This run uses the ASAP7 PDK with modified .lib files. The gates' delay, capacitance and power values were changed, so the results differ from those of the original ASAP7. The other PDK files (.lef, .gds, wire RC) are unchanged.

File: config.mk
export PLATFORM = asap7
export DESIGN_NAME = hazard_stall_ctrl
export DESIGN_NICKNAME = d
export VERILOG_FILES = /design/src/rtl/pipe_ctrl_pkg.sv /design/src/rtl/hazard_detect.sv /design/src/rtl/hazard_stall_ctrl.sv
export SDC_FILE = /design/constraint.sdc
export NUM_CORES = 1
export LEC_CHECK = 0
export BC_NLDM_LIB_FILES = /design/modified/asap7sc7p5t_AO_RVT_FF_nldm_211120.lib /design/modified/asap7sc7p5t_INVBUF_RVT_FF_nldm_220122.lib /design/modified/asap7sc7p5t_OA_RVT_FF_nldm_211120.lib /design/modified/asap7sc7p5t_SIMPLE_RVT_FF_nldm_211120.lib /design/modified/asap7sc7p5t_SEQ_RVT_FF_nldm_220123.lib
export BUFFER_PORTS_ARGS = -buffer_cell BUFx2_ASAP7_75t_R
export CAP_MARGIN = 0
export CORE_MARGIN = 1.5
export CORE_UTILIZATION = 23
export CORNER = BC
export CTS_CLUSTER_SIZE = 10
export DETAILED_ROUTE_END_ITERATION = 8
export GPL_ROUTABILITY_DRIVEN = 0
export PLACE_DENSITY = 0.39
export REMOVE_ABC_BUFFERS = 1
export SETUP_SLACK_MARGIN = 40.0
export SLEW_MARGIN = 20
export SYNTH_ARGS = -nofsm -noshare
export SYNTH_HDL_FRONTEND = slang
export SYNTH_SLANG_ARGS = --single-unit
File: constraint.sdc
# times in ps, capacitances in fF
create_clock -name clk_i -period 650 [get_ports clk_i]
set_clock_uncertainty 5 [all_clocks]
set_input_delay 0 -clock clk_i [delete_from_list [all_inputs] [get_ports clk_i]]
set_output_delay 0 -clock clk_i [all_outputs]
set_load 2 [all_outputs]
File: src/rtl/pipe_ctrl_pkg.sv
// Shared types and constants for the pipeline stall/flush control.
// Holds the memory-handshake FSM state type and register-index constants.
package pipe_ctrl_pkg;

    typedef enum logic [1:0] {
        S_RUN  = 2'd0,
        S_WAIT = 2'd1,
        S_ERR  = 2'd2
    } state_t;

    localparam int REG_W = 5;
    localparam logic [REG_W-1:0] ZERO_REG = '0;

endpackage

File: src/rtl/hazard_detect.sv
// Load-use hazard compare between the load in ID/EX and the IF/ID sources.
// Ports: idex_memrd/idex_rt (load in ID/EX), ifid_rs/ifid_rt, load_use out.
module hazard_detect
    import pipe_ctrl_pkg::*;
(
    input  logic             idex_memrd,
    input  logic [REG_W-1:0] idex_rt,
    input  logic [REG_W-1:0] ifid_rs,
    input  logic [REG_W-1:0] ifid_rt,
    output logic             load_use
);

    // A load into r0 never creates a dependency.
    assign load_use = idex_memrd && (idex_rt != ZERO_REG) &&
                      ((idex_rt == ifid_rs) || (idex_rt == ifid_rt));

endmodule

File: src/rtl/hazard_stall_ctrl.sv
// Central stall/flush sequencer: data-memory wait FSM, load-use bubbles,
// taken-branch flush, wait timeout (sticky err_o) and saturating stall count.
// Ports: clk_i, rst_i (async, active-high); EX/MEM op flags and dmem_ack_i;
// ID/EX load info; IF/ID sources; branch_taken_i. Outputs: dmem_req_o,
// pc/ifid/exmem/memwb stalls, ifid/idex flushes, err_o, stall_cnt_o.
module hazard_stall_ctrl
    import pipe_ctrl_pkg::*;
#(
    parameter int TIMEOUT = 64,
    parameter int CNT_W   = 16
) (
    input  logic             clk_i,
    input  logic             rst_i,
    input  logic             exmem_memrd_i,
    input  logic             exmem_memwr_i,
    input  logic             dmem_ack_i,
    input  logic             idex_memrd_i,
    input  logic [REG_W-1:0] idex_rt_i,
    input  logic [REG_W-1:0] ifid_rs_i,
    input  logic [REG_W-1:0] ifid_rt_i,
    input  logic             branch_taken_i,
    output logic             dmem_req_o,
    output logic             pc_stall_o,
    output logic             ifid_stall_o,
    output logic             ifid_flush_o,
    output logic             idex_flush_o,
    output logic             exmem_stall_o,
    output logic             memwb_stall_o,
    output logic             err_o,
    output logic [CNT_W-1:0] stall_cnt_o
);

    localparam int WC_W = $clog2(TIMEOUT + 1);
    localparam logic [WC_W-1:0] WC_LAST = WC_W'(TIMEOUT - 1);

    state_t          state;
    logic [WC_W-1:0] wait_cnt;
    logic            mem_op;
    logic            mem_stall;
    logic            req;
    logic            load_use;
    logic            lu_eff;

    assign mem_op = exmem_memrd_i | exmem_memwr_i;

    hazard_detect u_hazard_detect (
        .idex_memrd (idex_memrd_i),
        .idex_rt    (idex_rt_i),
        .ifid_rs    (ifid_rs_i),
        .ifid_rt    (ifid_rt_i),
        .load_use   (load_use)
    );

    always_comb begin
        req       = 1'b0;
        mem_stall = 1'b0;
        unique case (state)
            S_RUN: begin
                req       = mem_op;
                mem_stall = mem_op & ~dmem_ack_i;
            end
            S_WAIT: begin
                req       = 1'b1;
                mem_stall = ~dmem_ack_i;
            end
            S_ERR: begin
                req       = 1'b0;
                mem_stall = 1'b1;
            end
            default: begin
                req       = 1'b0;
                mem_stall = 1'b0;
            end
        endcase
    end

    // A memory freeze overrides bubbles and flushes.
    assign lu_eff = load_use & ~mem_stall;

    // Everything is gated by reset so the pipe sees no request or
    // stall while rst_i is high, whatever the data inputs show.
    assign dmem_req_o    = req & ~rst_i;
    assign exmem_stall_o = mem_stall & ~rst_i;
    assign memwb_stall_o = mem_stall & ~rst_i;
    assign pc_stall_o    = (mem_stall | lu_eff) & ~rst_i;
    assign ifid_stall_o  = (mem_stall | lu_eff) & ~rst_i;
    assign idex_flush_o  = lu_eff & ~rst_i;
    assign ifid_flush_o  = branch_taken_i & ~mem_stall & ~load_use & ~rst_i;

    always_ff @(posedge clk_i or posedge rst_i) begin
        if (rst_i) begin
            state       <= S_RUN;
            wait_cnt    <= '0;
            err_o       <= 1'b0;
            stall_cnt_o <= '0;
        end else begin
            if (mem_stall && (stall_cnt_o != '1))
                stall_cnt_o <= stall_cnt_o + 1'b1;
            unique case (state)
                S_RUN: begin
                    if (mem_op && !dmem_ack_i) begin
                        state    <= S_WAIT;
                        wait_cnt <= WC_W'(1);
                    end
                end
                S_WAIT: begin
                    if (dmem_ack_i) begin
                        state    <= S_RUN;
                        wait_cnt <= '0;
                    end else if (wait_cnt == WC_LAST) begin
                        state <= S_ERR;
                        err_o <= 1'b1;
                    end else begin
                        wait_cnt <= wait_cnt + 1'b1;
                    end
                end
                S_ERR: begin
                    err_o <= 1'b1;
                end
                default: begin
                    state <= S_RUN;
                end
            endcase
        end
    end

endmodule
File: asap7_excerpts/config.mk
# Some lines of asap7/config.mk
# The design's config.mk overrides what is set with ?=.
export DONT_USE_CELLS          = *x1p*_ASAP7* *xp*_ASAP7*
export DONT_USE_CELLS          += SDF* ICG*
export PLACE_DENSITY ?= 0.60
export MIN_ROUTING_LAYER       ?= M2
export MIN_CLK_ROUTING_LAYER   ?= M4
export MAX_ROUTING_LAYER       ?= M7
File: asap7_excerpts/tech.lef
# Some lines of asap7/lef/asap7_tech_1x_201209.lef
LAYER M2
  TYPE ROUTING ;
  DIRECTION HORIZONTAL ;
  WIDTH 0.018 ;
  PITCH 0.045 0.036 ;
END M2
LAYER M3
  TYPE ROUTING ;
  DIRECTION VERTICAL ;
  PITCH 0.036 ;
  WIDTH 0.018 ;
END M3
LAYER M4
  TYPE ROUTING ;
  DIRECTION HORIZONTAL ;
  PITCH 0.048 ;
  WIDTH 0.024 ;
END M4
LAYER M5
  TYPE ROUTING ;
  DIRECTION VERTICAL ;
  PITCH 0.048 ;
  WIDTH 0.024 ;
END M5
LAYER M6
  TYPE ROUTING ;
  DIRECTION HORIZONTAL ;
  PITCH 0.064 ;
  WIDTH 0.032 ;
END M6
LAYER M7
  TYPE ROUTING ;
  DIRECTION VERTICAL ;
  PITCH 0.064 ;
  WIDTH 0.032 ;
  TYPE ROUTING ;
  DIRECTION VERTICAL ;
END M7
# Some lines of asap7/lef/asap7sc7p5t_28_R_1x_220121a.lef
SITE asap7sc7p5t
  CLASS CORE ;
  SIZE 0.054 BY 0.270 ;
END asap7sc7p5t
File: asap7_excerpts/setRC.tcl
# Some lines of asap7/setRC.tcl
# kohm/um and fF/um, for estimates until the routed wires are extracted.
set_layer_rc -layer M2 -resistance 4.62311E-02 -capacitance 1.84542E-01
set_layer_rc -layer M3 -resistance 3.63251E-02 -capacitance 1.53955E-01
set_layer_rc -layer M4 -resistance 2.03083E-02 -capacitance 1.89434E-01
set_layer_rc -layer M5 -resistance 1.93005E-02 -capacitance 1.71593E-01
set_layer_rc -layer M6 -resistance 1.18619E-02 -capacitance 1.76146E-01
set_layer_rc -layer M7 -resistance 1.25311E-02 -capacitance 1.47030E-01
set_wire_rc -signal -resistance 3.23151E-02 -capacitance 1.73323E-01
set_wire_rc -clock -resistance 5.13971E-02 -capacitance 1.44549E-01
File: asap7_excerpts/modified/cells.lib
/* Modified .lib (not the original ASAP7 values) */
/* An excerpt, not the whole library; the values are the modified ones that the flow read. Cells:
   for some kinds of gate, the type with the most instances after synthesis. Some cells of the worst
   setup path after synthesis are included. Some of that path's arcs have their delay table, with
   only the index points near the path's slews and loads. Where several tables fit an arc's edges,
   the slowest sets its delay; tables that set no delay on this path are left out. The other tables
   are samples, cut to their first index points. Units and nominal conditions, the same in each
   file, are given once. Other cells, attributes and tables are omitted. */
/* /design/modified/asap7sc7p5t_AO_RVT_FF_nldm_211120.lib (modified) */
library (asap7sc7p5t_AO_RVT_FF_nldm_211120) {
  delay_model : table_lookup;
  capacitive_load_unit (1,ff);
  leakage_power_unit : "1pW";
  time_unit : "1ps";
  voltage_unit : "1V";
  nom_voltage : 0.77;
  lu_table_template (delay_template_7x7_x1) {
    variable_1 : input_net_transition;
    variable_2 : total_output_net_capacitance;
  }
  cell (AO21x1_ASAP7_75t_R) {
    area : 0.08748;
    leakage_power () {
      value : 31.1657;
    }
    pin (Y) {
      direction : output;
      function : "(A1 * A2) + (B)";
      timing () {
        related_pin : "A1";
        timing_sense : positive_unate;
        timing_type : combinational;
        cell_rise (delay_template_7x7_x1) {
          index_1 ("5, 10, 20");
          index_2 ("0.72, 1.44");
          values ( \
            "17.4738, 20.6974", \
            "18.718, 21.9468", \
            "20.778, 24.0659" \
          );
        }
      }
    }
    pin (A1) {
      direction : input;
      capacitance : 0.663409;
      rise_capacitance : 0.663409;
      fall_capacitance : 0.654409;
    }
    pin (A2) {
      direction : input;
      capacitance : 0.678565;
      rise_capacitance : 0.678565;
      fall_capacitance : 0.678381;
    }
    pin (B) {
      direction : input;
      capacitance : 0.678875;
      rise_capacitance : 0.670695;
      fall_capacitance : 0.678875;
    }
  }
}
/* /design/modified/asap7sc7p5t_INVBUF_RVT_FF_nldm_220122.lib (modified) */
library (asap7sc7p5t_INVBUF_RVT_FF_nldm_211120) {
  lu_table_template (delay_template_7x7_x1) {
    variable_1 : input_net_transition;
    variable_2 : total_output_net_capacitance;
  }
  power_lut_template (power_template_7x7_x1) {
    variable_1 : input_transition_time;
    variable_2 : total_output_net_capacitance;
  }
  cell (BUFx2_ASAP7_75t_R) {
    area : 0.0729;
    leakage_power () {
      value : 58.2757;
    }
    pin (Y) {
      direction : output;
      function : "A";
      timing () {
        related_pin : "A";
        timing_sense : positive_unate;
        timing_type : combinational;
        cell_rise (delay_template_7x7_x1) {
          index_1 ("5, 10, 20");
          index_2 ("1.44, 2.88");
          values ( \
            "11.4214, 13.4798", \
            "12.7938, 14.8469", \
            "15.2259, 17.2662" \
          );
        }
      }
    }
    pin (A) {
      direction : input;
      capacitance : 0.455863;
      rise_capacitance : 0.455863;
      fall_capacitance : 0.455598;
    }
  }
  cell (INVx1_ASAP7_75t_R) {
    area : 0.04374;
    leakage_power () {
      value : 23.1575;
    }
    pin (Y) {
      direction : output;
      function : "!A";
      timing () {
        related_pin : "A";
        timing_sense : negative_unate;
        timing_type : combinational;
        cell_rise (delay_template_7x7_x1) {
          index_1 ("5, 10, 20");
          index_2 ("0.72, 1.44, 2.88");
          values ( \
            "8.13393, 11.2268, 17.283", \
            "10.4487, 13.8604, 19.8894", \
            "13.7244, 18.2563, 25.3974" \
          );
        }
      }
      internal_power () {
        related_pin : "A";
        rise_power (power_template_7x7_x1) {
          index_1 ("5, 10, 20");
          index_2 ("0.72, 1.44, 2.88");
          values ( \
            "0.201387, 0.20741, 0.212352", \
            "0.193901, 0.197526, 0.201195", \
            "0.196516, 0.197932, 0.199114" \
          );
        }
      }
    }
    pin (A) {
      direction : input;
      capacitance : 0.581159;
      rise_capacitance : 0.581126;
      fall_capacitance : 0.581159;
    }
  }
}
/* /design/modified/asap7sc7p5t_OA_RVT_FF_nldm_211120.lib (modified) */
library (asap7sc7p5t_OA_RVT_FF_nldm_211120) {
  lu_table_template (delay_template_7x7_x1) {
    variable_1 : input_net_transition;
    variable_2 : total_output_net_capacitance;
  }
  cell (OA21x2_ASAP7_75t_R) {
    area : 0.10206;
    pin (Y) {
      direction : output;
      function : "(A1 * B) + (A2 * B)";
      timing () {
        related_pin : "B";
        timing_sense : positive_unate;
        timing_type : combinational;
        when : "(A1 * A2)";
        cell_fall (delay_template_7x7_x1) {
          index_1 ("5, 10, 20, 40");
          index_2 ("1.44, 2.88, 5.76");
          values ( \
            "19.2003, 22.4095, 28.0289", \
            "21.7682, 24.9377, 30.563", \
            "26.4768, 29.7037, 35.3519", \
            "33.5025, 36.8698, 42.6631" \
          );
        }
      }
    }
    pin (A1) {
      direction : input;
      capacitance : 0.451401;
      rise_capacitance : 0.445388;
      fall_capacitance : 0.451401;
    }
    pin (A2) {
      direction : input;
      capacitance : 0.473398;
      rise_capacitance : 0.473398;
      fall_capacitance : 0.473347;
    }
    pin (B) {
      direction : input;
      capacitance : 0.464514;
      rise_capacitance : 0.464514;
      fall_capacitance : 0.459354;
    }
  }
  cell (OAI21x1_ASAP7_75t_R) {
    area : 0.11664;
    leakage_power () {
      value : 35.7141;
    }
    pin (Y) {
      direction : output;
      function : "(!A1 * !A2) + (!B)";
    }
    pin (A1) {
      direction : input;
      capacitance : 0.904623;
      rise_capacitance : 0.904623;
      fall_capacitance : 0.894192;
    }
    pin (A2) {
      direction : input;
      capacitance : 0.787612;
      rise_capacitance : 0.786655;
      fall_capacitance : 0.787612;
    }
    pin (B) {
      direction : input;
      capacitance : 1.00659;
      rise_capacitance : 1.00614;
      fall_capacitance : 1.00659;
    }
  }
  cell (OAI22x1_ASAP7_75t_R) {
    area : 0.1458;
    pin (Y) {
      direction : output;
      function : "(!A1 * !A2) + (!B1 * !B2)";
      timing () {
        related_pin : "B1";
        timing_sense : negative_unate;
        timing_type : combinational;
        when : "(A1 * A2 * !B2)";
        cell_rise (delay_template_7x7_x1) {
          index_1 ("10, 20");
          index_2 ("0.72, 1.44");
          values ( \
            "15.7912, 18.6851", \
            "18.9172, 22.1226" \
          );
        }
      }
    }
    pin (A1) {
      direction : input;
      capacitance : 0.874277;
      rise_capacitance : 0.862342;
      fall_capacitance : 0.874277;
    }
    pin (A2) {
      direction : input;
      capacitance : 0.974689;
      rise_capacitance : 0.974689;
      fall_capacitance : 0.973988;
    }
    pin (B1) {
      direction : input;
      capacitance : 0.806205;
      rise_capacitance : 0.805197;
      fall_capacitance : 0.806205;
    }
    pin (B2) {
      direction : input;
      capacitance : 0.91196;
      rise_capacitance : 0.91196;
      fall_capacitance : 0.899951;
    }
  }
}
/* /design/modified/asap7sc7p5t_SIMPLE_RVT_FF_nldm_211120.lib (modified) */
library (asap7sc7p5t_SIMPLE_RVT_FF_nldm_250407) {
  lu_table_template (delay_template_7x7) {
    variable_1 : input_net_transition;
    variable_2 : total_output_net_capacitance;
  }
  power_lut_template (power_template_7x7) {
    variable_1 : input_transition_time;
    variable_2 : total_output_net_capacitance;
  }
  cell (AND2x2_ASAP7_75t_R) {
    area : 0.08748;
    cell_leakage_power : 41.1253;
    leakage_power () {
      value : 41.1253;
    }
    pin (Y) {
      direction : output;
      function : "(A * B)";
      timing () {
        related_pin : "A";
        timing_sense : positive_unate;
        timing_type : combinational;
        cell_rise (delay_template_7x7) {
          index_1 ("5, 10");
          index_2 ("1.44, 2.88, 5.76");
          values ( \
            "12.4608, 14.5945, 18.2751", \
            "13.2926, 15.4242, 19.0999" \
          );
        }
      }
    }
    pin (A) {
      direction : input;
      capacitance : 0.559872;
      rise_capacitance : 0.559872;
      fall_capacitance : 0.548694;
    }
    pin (B) {
      direction : input;
      capacitance : 0.571241;
      rise_capacitance : 0.570378;
      fall_capacitance : 0.571241;
    }
  }
  cell (NAND2x1_ASAP7_75t_R) {
    area : 0.08748;
    cell_leakage_power : 37.2416;
    leakage_power () {
      value : 37.2416;
    }
    pin (Y) {
      direction : output;
      function : "(!A) + (!B)";
      timing () {
        related_pin : "A";
        timing_sense : negative_unate;
        timing_type : combinational;
        cell_rise (delay_template_7x7) {
          index_1 ("5, 10");
          index_2 ("0.72, 1.44");
          values ( \
            "9.15083, 11.5135", \
            "11.0849, 13.4617" \
          );
        }
      }
    }
    pin (A) {
      direction : input;
      capacitance : 0.884764;
      rise_capacitance : 0.884764;
      fall_capacitance : 0.857154;
    }
    pin (B) {
      direction : input;
      capacitance : 0.886051;
      rise_capacitance : 0.884731;
      fall_capacitance : 0.886051;
    }
  }
  cell (NOR2x1_ASAP7_75t_R) {
    area : 0.08748;
    cell_leakage_power : 18.3492;
    leakage_power () {
      value : 18.3492;
    }
    pin (Y) {
      direction : output;
      function : "(!A * !B)";
      timing () {
        related_pin : "A";
        timing_sense : negative_unate;
        timing_type : combinational;
        cell_rise (delay_template_7x7) {
          index_1 ("5, 10, 20");
          index_2 ("0.72, 1.44");
          values ( \
            "8.85511, 11.3205", \
            "10.4457, 12.9898", \
            "12.4948, 15.5281" \
          );
        }
      }
    }
    pin (A) {
      direction : input;
      capacitance : 0.91513;
      rise_capacitance : 0.88431;
      fall_capacitance : 0.91513;
    }
    pin (B) {
      direction : input;
      capacitance : 0.92752;
      rise_capacitance : 0.92752;
      fall_capacitance : 0.925873;
    }
  }
  cell (OR3x1_ASAP7_75t_R) {
    area : 0.08748;
    cell_leakage_power : 58.2454;
    leakage_power () {
      value : 58.2454;
    }
    pin (Y) {
      direction : output;
      function : "(A) + (B) + (C)";
    }
    pin (A) {
      direction : input;
      capacitance : 0.588326;
      rise_capacitance : 0.588326;
      fall_capacitance : 0.58722;
    }
    pin (B) {
      direction : input;
      capacitance : 0.551868;
      rise_capacitance : 0.541314;
      fall_capacitance : 0.551868;
    }
    pin (C) {
      direction : input;
      capacitance : 0.581641;
      rise_capacitance : 0.569847;
      fall_capacitance : 0.581641;
    }
  }
  cell (OR5x1_ASAP7_75t_R) {
    area : 0.11664;
    pin (Y) {
      direction : output;
      function : "(A) + (B) + (C) + (D) + (E)";
      timing () {
        related_pin : "C";
        timing_sense : positive_unate;
        timing_type : combinational;
        cell_fall (delay_template_7x7) {
          index_1 ("10, 20, 40, 80");
          index_2 ("1.44, 2.88");
          values ( \
            "37.2435, 42.9103", \
            "39.2146, 44.8788", \
            "42.8674, 48.5723", \
            "48.3742, 54.2772" \
          );
        }
      }
    }
    pin (A) {
      direction : input;
      capacitance : 0.510606;
      rise_capacitance : 0.510606;
      fall_capacitance : 0.508892;
    }
    pin (B) {
      direction : input;
      capacitance : 0.47023;
      rise_capacitance : 0.459976;
      fall_capacitance : 0.47023;
    }
    pin (C) {
      direction : input;
      capacitance : 0.468427;
      rise_capacitance : 0.457674;
      fall_capacitance : 0.468427;
    }
    pin (D) {
      direction : input;
      capacitance : 0.468792;
      rise_capacitance : 0.457205;
      fall_capacitance : 0.468792;
    }
    pin (E) {
      direction : input;
      capacitance : 0.505484;
      rise_capacitance : 0.493159;
      fall_capacitance : 0.505484;
    }
  }
  cell (TIEHIx1_ASAP7_75t_R) {
    area : 0.04374;
    cell_leakage_power : 0.605392;
    leakage_power () {
      value : 0.605392;
    }
    pin (H) {
      direction : output;
      function : "1";
    }
  }
  cell (XOR2x2_ASAP7_75t_R) {
    area : 0.16038;
    cell_leakage_power : 59.9336;
    leakage_power () {
      value : 59.9336;
    }
    pin (Y) {
      direction : output;
      function : "(A * !B) + (!A * B)";
      timing () {
        related_pin : "A";
        timing_sense : non_unate;
        timing_type : combinational;
        cell_rise (delay_template_7x7) {
          index_1 ("5, 10, 20");
          index_2 ("1.44, 2.88, 5.76");
          values ( \
            "30.9816, 34.449, 40.3515", \
            "32.9496, 36.4225, 42.3238", \
            "36.3722, 39.848, 45.753" \
          );
        }
      }
      internal_power () {
        related_pin : "B";
        rise_power (power_template_7x7) {
          index_1 ("5, 10");
          index_2 ("1.44, 2.88, 5.76");
          values ( \
            "1.03703, 1.04786, 1.06573", \
            "1.02721, 1.04023, 1.05437" \
          );
        }
      }
    }
    pin (A) {
      direction : input;
      capacitance : 0.756828;
      rise_capacitance : 0.698226;
      fall_capacitance : 0.756828;
    }
    pin (B) {
      direction : input;
      capacitance : 0.822122;
      rise_capacitance : 0.822122;
      fall_capacitance : 0.817152;
    }
  }
}
/* /design/modified/asap7sc7p5t_SEQ_RVT_FF_nldm_220123.lib (modified) */
library (asap7sc7p5t_SEQ_RVT_FF_nldm_220123) {
  lu_table_template (delay_template_7x7) {
    variable_1 : input_net_transition;
    variable_2 : total_output_net_capacitance;
  }
  power_lut_template (passive_power_template_7x1) {
    variable_1 : input_transition_time;
  }
  cell (DFFASRHQNx1_ASAP7_75t_R) {
    area : 0.37908;
    leakage_power () {
      value : 143.003;
    }
    pin (QN) {
      direction : output;
      function : "IQN";
      timing () {
        related_pin : "CLK";
        timing_sense : non_unate;
        timing_type : rising_edge;
        cell_fall (delay_template_7x7) {
          index_1 ("5, 10, 20");
          index_2 ("1.44, 2.88, 5.76");
          values ( \
            "41.6539, 48.1593, 58.0816", \
            "43.2372, 49.7433, 59.6626", \
            "46.1171, 52.6321, 62.5519" \
          );
        }
      }
    }
    pin (CLK) {
      direction : input;
      capacitance : 0.452837;
      rise_capacitance : 0.452837;
      fall_capacitance : 0.452662;
      internal_power () {
        when : "(!D * !RESETN * !SETN * !QN)";
        rise_power (passive_power_template_7x1) {
          index_1 ("5, 10");
          values ( \
            "0.270945, 0.267025" \
          );
        }
      }
    }
    pin (D) {
      direction : input;
      capacitance : 0.561086;
      rise_capacitance : 0.561086;
      fall_capacitance : 0.55846;
    }
    pin (RESETN) {
      direction : input;
      capacitance : 0.722618;
      rise_capacitance : 0.722618;
      fall_capacitance : 0.720273;
    }
    pin (SETN) {
      direction : input;
      capacitance : 1.04801;
      rise_capacitance : 1.0459;
      fall_capacitance : 1.04801;
    }
    ff (IQN,IQNN) {
      clear : "!SETN";
      clocked_on : "CLK";
      next_state : "!D";
      preset : "!RESETN";
    }
  }
}
# results with the modified .lib
# After elaboration in Yosys (flattened, before gate mapping)

Cells that the tools add are included.

Flip-flop bits (word level): 26
Word-level logic and storage cells: 59
Bits in latches: 0
Input bits: 22
RAM bits: 0
Memory bits (read-only): 0
Output and inout port bits: 24
Memories: 0

$mul: 0
Order comparisons: 0
Divide/modulo/power cells: 0
Bitwise gates (word level): 16
Add/sub/neg operators: 2
Shift operators: 0
Muxes and demuxes: 13
Equal/unequal tests: 11
Reduce and logical (&&, ||, !) cells: 13

Operator list:

| cell                    | count |
|---|---|
| $mux W7                 | 3 |
| $add A16 B1 Y16 const B | 1 |
| $ne A16 B16 Y1 const B  | 1 |
| $pmux W7 S2             | 1 |
| $eq A5 B5 Y1            | 2 |
| $and A1 B1 Y1           | 9 |
| $reduce_and A3 Y1       | 3 |
| $add A7 B1 Y7 const B   | 1 |
| $eq A7 B6 Y1 const B    | 1 |
| $mux W2                 | 3 |
| $ne A2 B2 Y1 const B    | 3 |
| $ne A3 B3 Y1 const B    | 2 |
| $pmux W2 S3             | 1 |
| $not A1 Y1              | 5 |
| $reduce_bool A5 Y1      | 1 |
| $logic_and A1 B1 Y1     | 4 |
| $pmux W1 S2             | 2 |
| $reduce_bool A2 Y1      | 2 |
| $pmux W1 S3             | 1 |
| $eq A2 B1 Y1 const B    | 1 |
| $eq A2 B2 Y1 const B    | 1 |
| $logic_not A2 Y1        | 1 |
| $mux W1                 | 2 |
| $or A1 B1 Y1            | 2 |
| 2 further kinds         | 2 |

# Depth between registers and ports, before layout

Depth in word-level cells: 7
Mapped depth: 6
Gate-level depth less buffers: 5

# Hierarchy

From an unflattened synthesis, not the netlist that was laid out.

Cell total of the unflattened synthesis: 162
Area, all modules: 23.547 um^2

By module, submodules not included:

| module            | cells an instance | area each (um^2) | sequential area each (um^2) | times used |
|---|---|---|---|---|
| hazard_stall_ctrl | 147               | 21.374           | 9.856                       | 1 |
| hazard_detect     | 15                | 2.172            | 0.000                       | 1 |

# Worst setup path after synthesis

Ideal clock, no wire load.

Kind: register to register
Start point: reg wait_cnt[1]
End point: reg wait_cnt[2]
Period minus slack after synthesis: 231.0 ps
Buffers on the path: 0
Stages on the path, launching flop included: 6
Slack: 419.0 ps
Data required time: 627.1 ps
Arrival: 208.1 ps
Cells stage by stage: DFFASRHQNx1 OR5x1 OR3x2 OA211x2 OA21x2 OAI22x1

Longest elaborated chain between the ends: 4
Elaborated cells between the ends (all ways): 7
Classes of those cells: add/sub (1); eq/ne (2); mux (3); reduce/logical (1)

Ends and longest elaborated chain:

| item                   | line                     | text |
|---|---|---|
| from (decl)            | hazard_stall_ctrl.sv:37  | `logic [WC_W-1:0] wait_cnt;` |
| from (signal assigned) | hazard_stall_ctrl.sv:114 | `wait_cnt <= wait_cnt + 1'b1;` |
| $add A7 B1 Y7          | hazard_stall_ctrl.sv:114 |  |
| $mux W7                | hazard_stall_ctrl.sv:110 | `end else if (wait_cnt == WC_LAST) begin` |
| $mux W7                | hazard_stall_ctrl.sv:107 | `if (dmem_ack_i) begin` |
| $pmux W7 S2            | hazard_stall_ctrl.sv:99  | `unique case (state)` |

Parallel ways exist; a longest one is shown, timed or not. The select of a mux whose other input is x is not followed.
A chain may end at the register's enable or synchronous reset.

# Worst setup path in the final report

Start point: reg state[0]
End point: reg stall_cnt_o[4]

Longest elaborated chain between the ends: 3
Elaborated cells between the ends (all ways): 5
Classes of those cells: eq/ne (2); mux (1); reduce/logical (2)

Ends and longest elaborated chain:

| item                                       | line                     | text |
|---|---|---|
| from (decl)                                | hazard_stall_ctrl.sv:36  | `state_t state;` |
| from (signal assigned)                     | hazard_stall_ctrl.sv:92  | `state <= S_RUN;` |
| from (signal assigned)                     | hazard_stall_ctrl.sv:102 | `state <= S_WAIT;` |
| from (signal assigned)                     | hazard_stall_ctrl.sv:108 | `state <= S_RUN;` |
| $eq A2 B2 Y1, or another cell as far along | hazard_stall_ctrl.sv:57  | `unique case (state)` |
| $pmux W1 S3 (*)                            | hazard_stall_ctrl.sv:57  |  |
| $logic_and A1 B1 Y1 (*)                    | hazard_stall_ctrl.sv:97  | `if (mem_stall && (stall_cnt_o != '1))` |
| to (signal assigned)                       | hazard_stall_ctrl.sv:98  | `stall_cnt_o <= stall_cnt_o + 1'b1;` |
| to (decl)                                  | hazard_stall_ctrl.sv:30  | `output logic [CNT_W-1:0] stall_cnt_o` |

Mark *: on every way between the ends. The rest lies on a longest branch, timed or not.

# The excerpt's cells in the synthesized netlist

Cells by type:

| cell             | count | area of all instances (um^2) |
|---|---|---|
| DFFASRHQNx1      | 26    | 9.856 |
| INVx1            | 26    | 1.137 |
| XOR2x2           | 10    | 1.604 |
| NAND2x1          | 8     | 0.700 |
| OR3x1            | 8     | 0.700 |
| OAI21x1          | 7     | 0.816 |
| OR5x1            | 7     | 0.816 |
| AND2x2           | 7     | 0.612 |
| NOR2x1           | 7     | 0.612 |
| OA21x2           | 6     | 0.612 |
| AO21x1           | 6     | 0.525 |
| BUFx2            | 4     | 0.292 |
| OAI22x1          | 3     | 0.437 |
| TIEHIx1          | 1     | 0.044 |
| other types (14) | 35    | 4.403 |
| all cells        | 161   | 23.168 |

# Slew, load and delay along the worst setup path after synthesis

Ideal clock, no wire load.

Kind: register to register
Clock arrival at the launching flip-flop: 0.0 ps

Arc by arc:

| cell        | timing arc | edges        | input transition (ps) | load capacitance (fF) | cell delay (ps) | output arrival (ps) |
|---|---|---|---|---|---|---|
| DFFASRHQNx1 | CLK -> QN  | rise -> fall | 0.0                   | 3.74                  | 49.6            | 49.6 |
| OR5x1       | C -> Y     | fall -> fall | 31.9                  | 2.42                  | 45.2            | 94.8 |
| OR3x2       | C -> Y     | fall -> fall | 22.6                  | 3.59                  | 34.6            | 129.4 |
| OA211x2     | A2 -> Y    | fall -> fall | 17.4                  | 1.39                  | 39.6            | 169.1 |
| OA21x2      | B -> Y     | fall -> fall | 17.3                  | 0.81                  | 23.8            | 192.9 |
| OAI22x1     | B1 -> Y    | fall -> rise | 10.4                  | 0.56                  | 15.3            | 208.1 |

Arrival: 208.1 ps
Data required time: 627.1 ps
Slack: 419.0 ps

# results with the modified .lib
==> reports/metrics.cfg <==
[logic_synthesis]
yosys_most_used_dff = DFFASRHQNx1
async_flop_share = 1.00
ys_warn_count = 1
synth_area_leaders = DFFASRHQNx1 (43%), XOR2x2 (6.9%), XNOR2x2 (6.2%)
synthSimpleGateAreaFrac = 0.232
postSynthCellCount = 161
synthAdderAreaFrac = 0
synth_compound_area_frac = 0.133
yosysTopAreaCell = DFFASRHQNx1
synth_top_area_share = 0.425
seq_area_frac_synth = 0.425
synth_cell_type_count = 28
synth_xor_area_frac = 0.139
avgSynthCellArea_um2 = 0.144
ys_seq_elements = 26
synth_comb_area_leader = simple AND/OR/NAND/NOR gates
syn_area_um2 = 23.2

[sta]
hold_viol_final = 0
final-setup-viol-count = 0
max_freq_mhz = 3700
rsz0062_at_grt = false
fin_tns_setup_ps = 0
max_slew_margin = 0.660
tightestPinTransition_ps = 109
fin_crit_sh = 0.415
slew_viol_final = 0
fin_crit_ps = 270

[global_routing]
grt_pass1_vias = 1658
grt-ovfl-total = 0
grt_max_degree = 27
grtUsageTotal = 0.0361
grt_pass1_wl_um = 786

[power_and_ir_drop]
irDropWorstVdd_mv = 0.897
power.leakage_uw = 0.00898
power_density_nw_per_um2 = 4730
switchingPower_uw = 54.8
seq_power_share = 0.419
fin_total_pwr_uw = 142
clock_power_share = 0.177
switching_share = 0.387
combPwrFrac = 0.404
p_int_uw = 86.8

[layout]
area_delta_synth_final_pct = 29.2
num-nets-final = 258
drive_gt1_frac = 0.396
fill_cells = 485
insertedDiodeCount = 0
fin_cells = 307

[placement]
dp_cells = 299
dp_hpwl_um = 398
port_buffers = 45

[cts]
cts_buffers = 3
cts_tree = done
clkTransAtPathRegs_ps = 30
cts_num_sinks = 26
cts_root_buffer = BUFx2
cts_resized = 0
htree_num_levels = 1
insertion_delay_ps = 34
clk_path_buf_depth = 2

[detailed_routing]
wl_um = 499
wl_per_cell_um = 1.63
routed_via_density = 5.56
drcViolationCount = 0
drtIter0Drc = 25
ant_nets = 0
dr_total_vias = 1706
firstDrtPassIters = 3

[floorplanning]
rows = 36
chipWidth_um = 13.0
start_util = 0.239
core-area_um2 = 97.1
ioPinCount = 46
die_h_um = 13.0
die_area_um2 = 170

[worst_setup_path]
crit_fanout = 11
startpoint_type = register
cp.arrival_ps = 284
end_kind = register
crit_required_ps = 664
crit_type = register to register

[worst_hold_path]
hold_path_class = primary input to asynchronous set/reset pin

[run]
drv_cap = 0

[status]
status = completed

## cell usage after synthesis, drive strengths merged, types with 6 or more instances
cell type and n:
AO21 6, NOR2 7, OR4 7, AND2 7, XNOR2 10, XOR2 10
OR5 7, OR3 11, DFFASRHQN 26, OAI21 7, INV 27, OA21 6
NAND2 8
## cells by family after synthesis
family                 count (synthesis)
XOR/XNOR                              20
buffers and inverters                 32
AND/OR/NAND/NOR                       55
AO/OA/AOI/OAI                         27
flip-flops                            26
other                                  1
## metrics by stage
stage / area, µm² / hold WS, ps / utilization / setup WS (ps)
after floorplan: 23.9 / 5.71 / - / 406
after global placement: 29.3 / 26.4 / 0.302 / 389
after detailed placement: 29.3 / 26.3 / 0.302 / 384
after CTS: 29.9 / 7.77 / 0.308 / 379
after global routing: 29.9 / 8.69 / 0.308 / 367
final: 29.9 / 6.58 / 0.308 / 380
## cell usage in the layout (no fill, tap or decap), drive strengths merged, types with 6 or more instances in the layout
cell / n
BUF: 53
INV: 28
DFFASRHQN: 26
TIEHI: 26
OR3: 11
XOR2: 10
XNOR2: 10
NAND2: 8
OR5: 7
NOR2: 7
OAI21: 7
AND2: 7
OR4: 7
OA21: 6
AO21: 6
## final timing paths
path                                   end  cells past startpoint  slack (ps)         from
setup / recovery            stall_cnt_o[4]                      4         380     state[0]
min in group clk_i             wait_cnt[2]                      5           9   dmem_ack_i
hold reg to reg                wait_cnt[4]                      1          42  wait_cnt[4]
max in group asynchronous      wait_cnt[4]                      5         613        rst_i
hold / removal             stall_cnt_o[13]                      5           7        rst_i
setup reg to reg            stall_cnt_o[4]                      4         380     state[0]
## per-layer routing
layer / wire length (µm) / global-route usage
M3: 246 / 0.0739
M7: 0 / 0
M2: 185 / 0.0733
M6: 0 / 0
M4: 22 / 0.0133
M5: 45 / 0.0158
## worst max-delay path, cell delays in order, from the launching register on
cell and delay (ps):
DFFASRHQNx1 65, AOI211x1 48, OAI22x1 76, OR5x1 38, XNOR2x1 21
## power by group through the flow
stage          clock, µW  sequential (µW)  combinational (µW)
2_1_floorplan          0             59.1                41.2
3_3_place_gp           0             60.8                57.8
3_5_place_dp           0             60.6                57.7
4_1_cts             26.1             59.4                58.3
5_1_grt             27.0             60.4                60.7
6_report            25.0             59.4                57.2
## repair_timing
action | in CTS | in global routing
hold buffers | 4 | 0
setup buffers | 0 | 0
endpoints found under the hold margin | 27 | 0
## flip-flops by register name (all words and copies together) (netlist names)
| signal | cells |
|---|---|
| err_o | 1 |
| stall_cnt_o | 16 |
| state | 2 |
| wait_cnt | 7 |
## cell type report
class	count	area (µm²)	share of cell area
clock inverters	1	0.0729	0.00244
repair buffers	50	3.66	0.122
inverters	27	1.20	0.0399
multi-input cells	102	11.7	0.391
flip-flops and latches	26	9.86	0.329
clock buffers	3	0.219	0.00731
tie cells	26	1.14	0.0380
well taps	72	2.10	0.0701
Power figures use the tool's default switching activity.
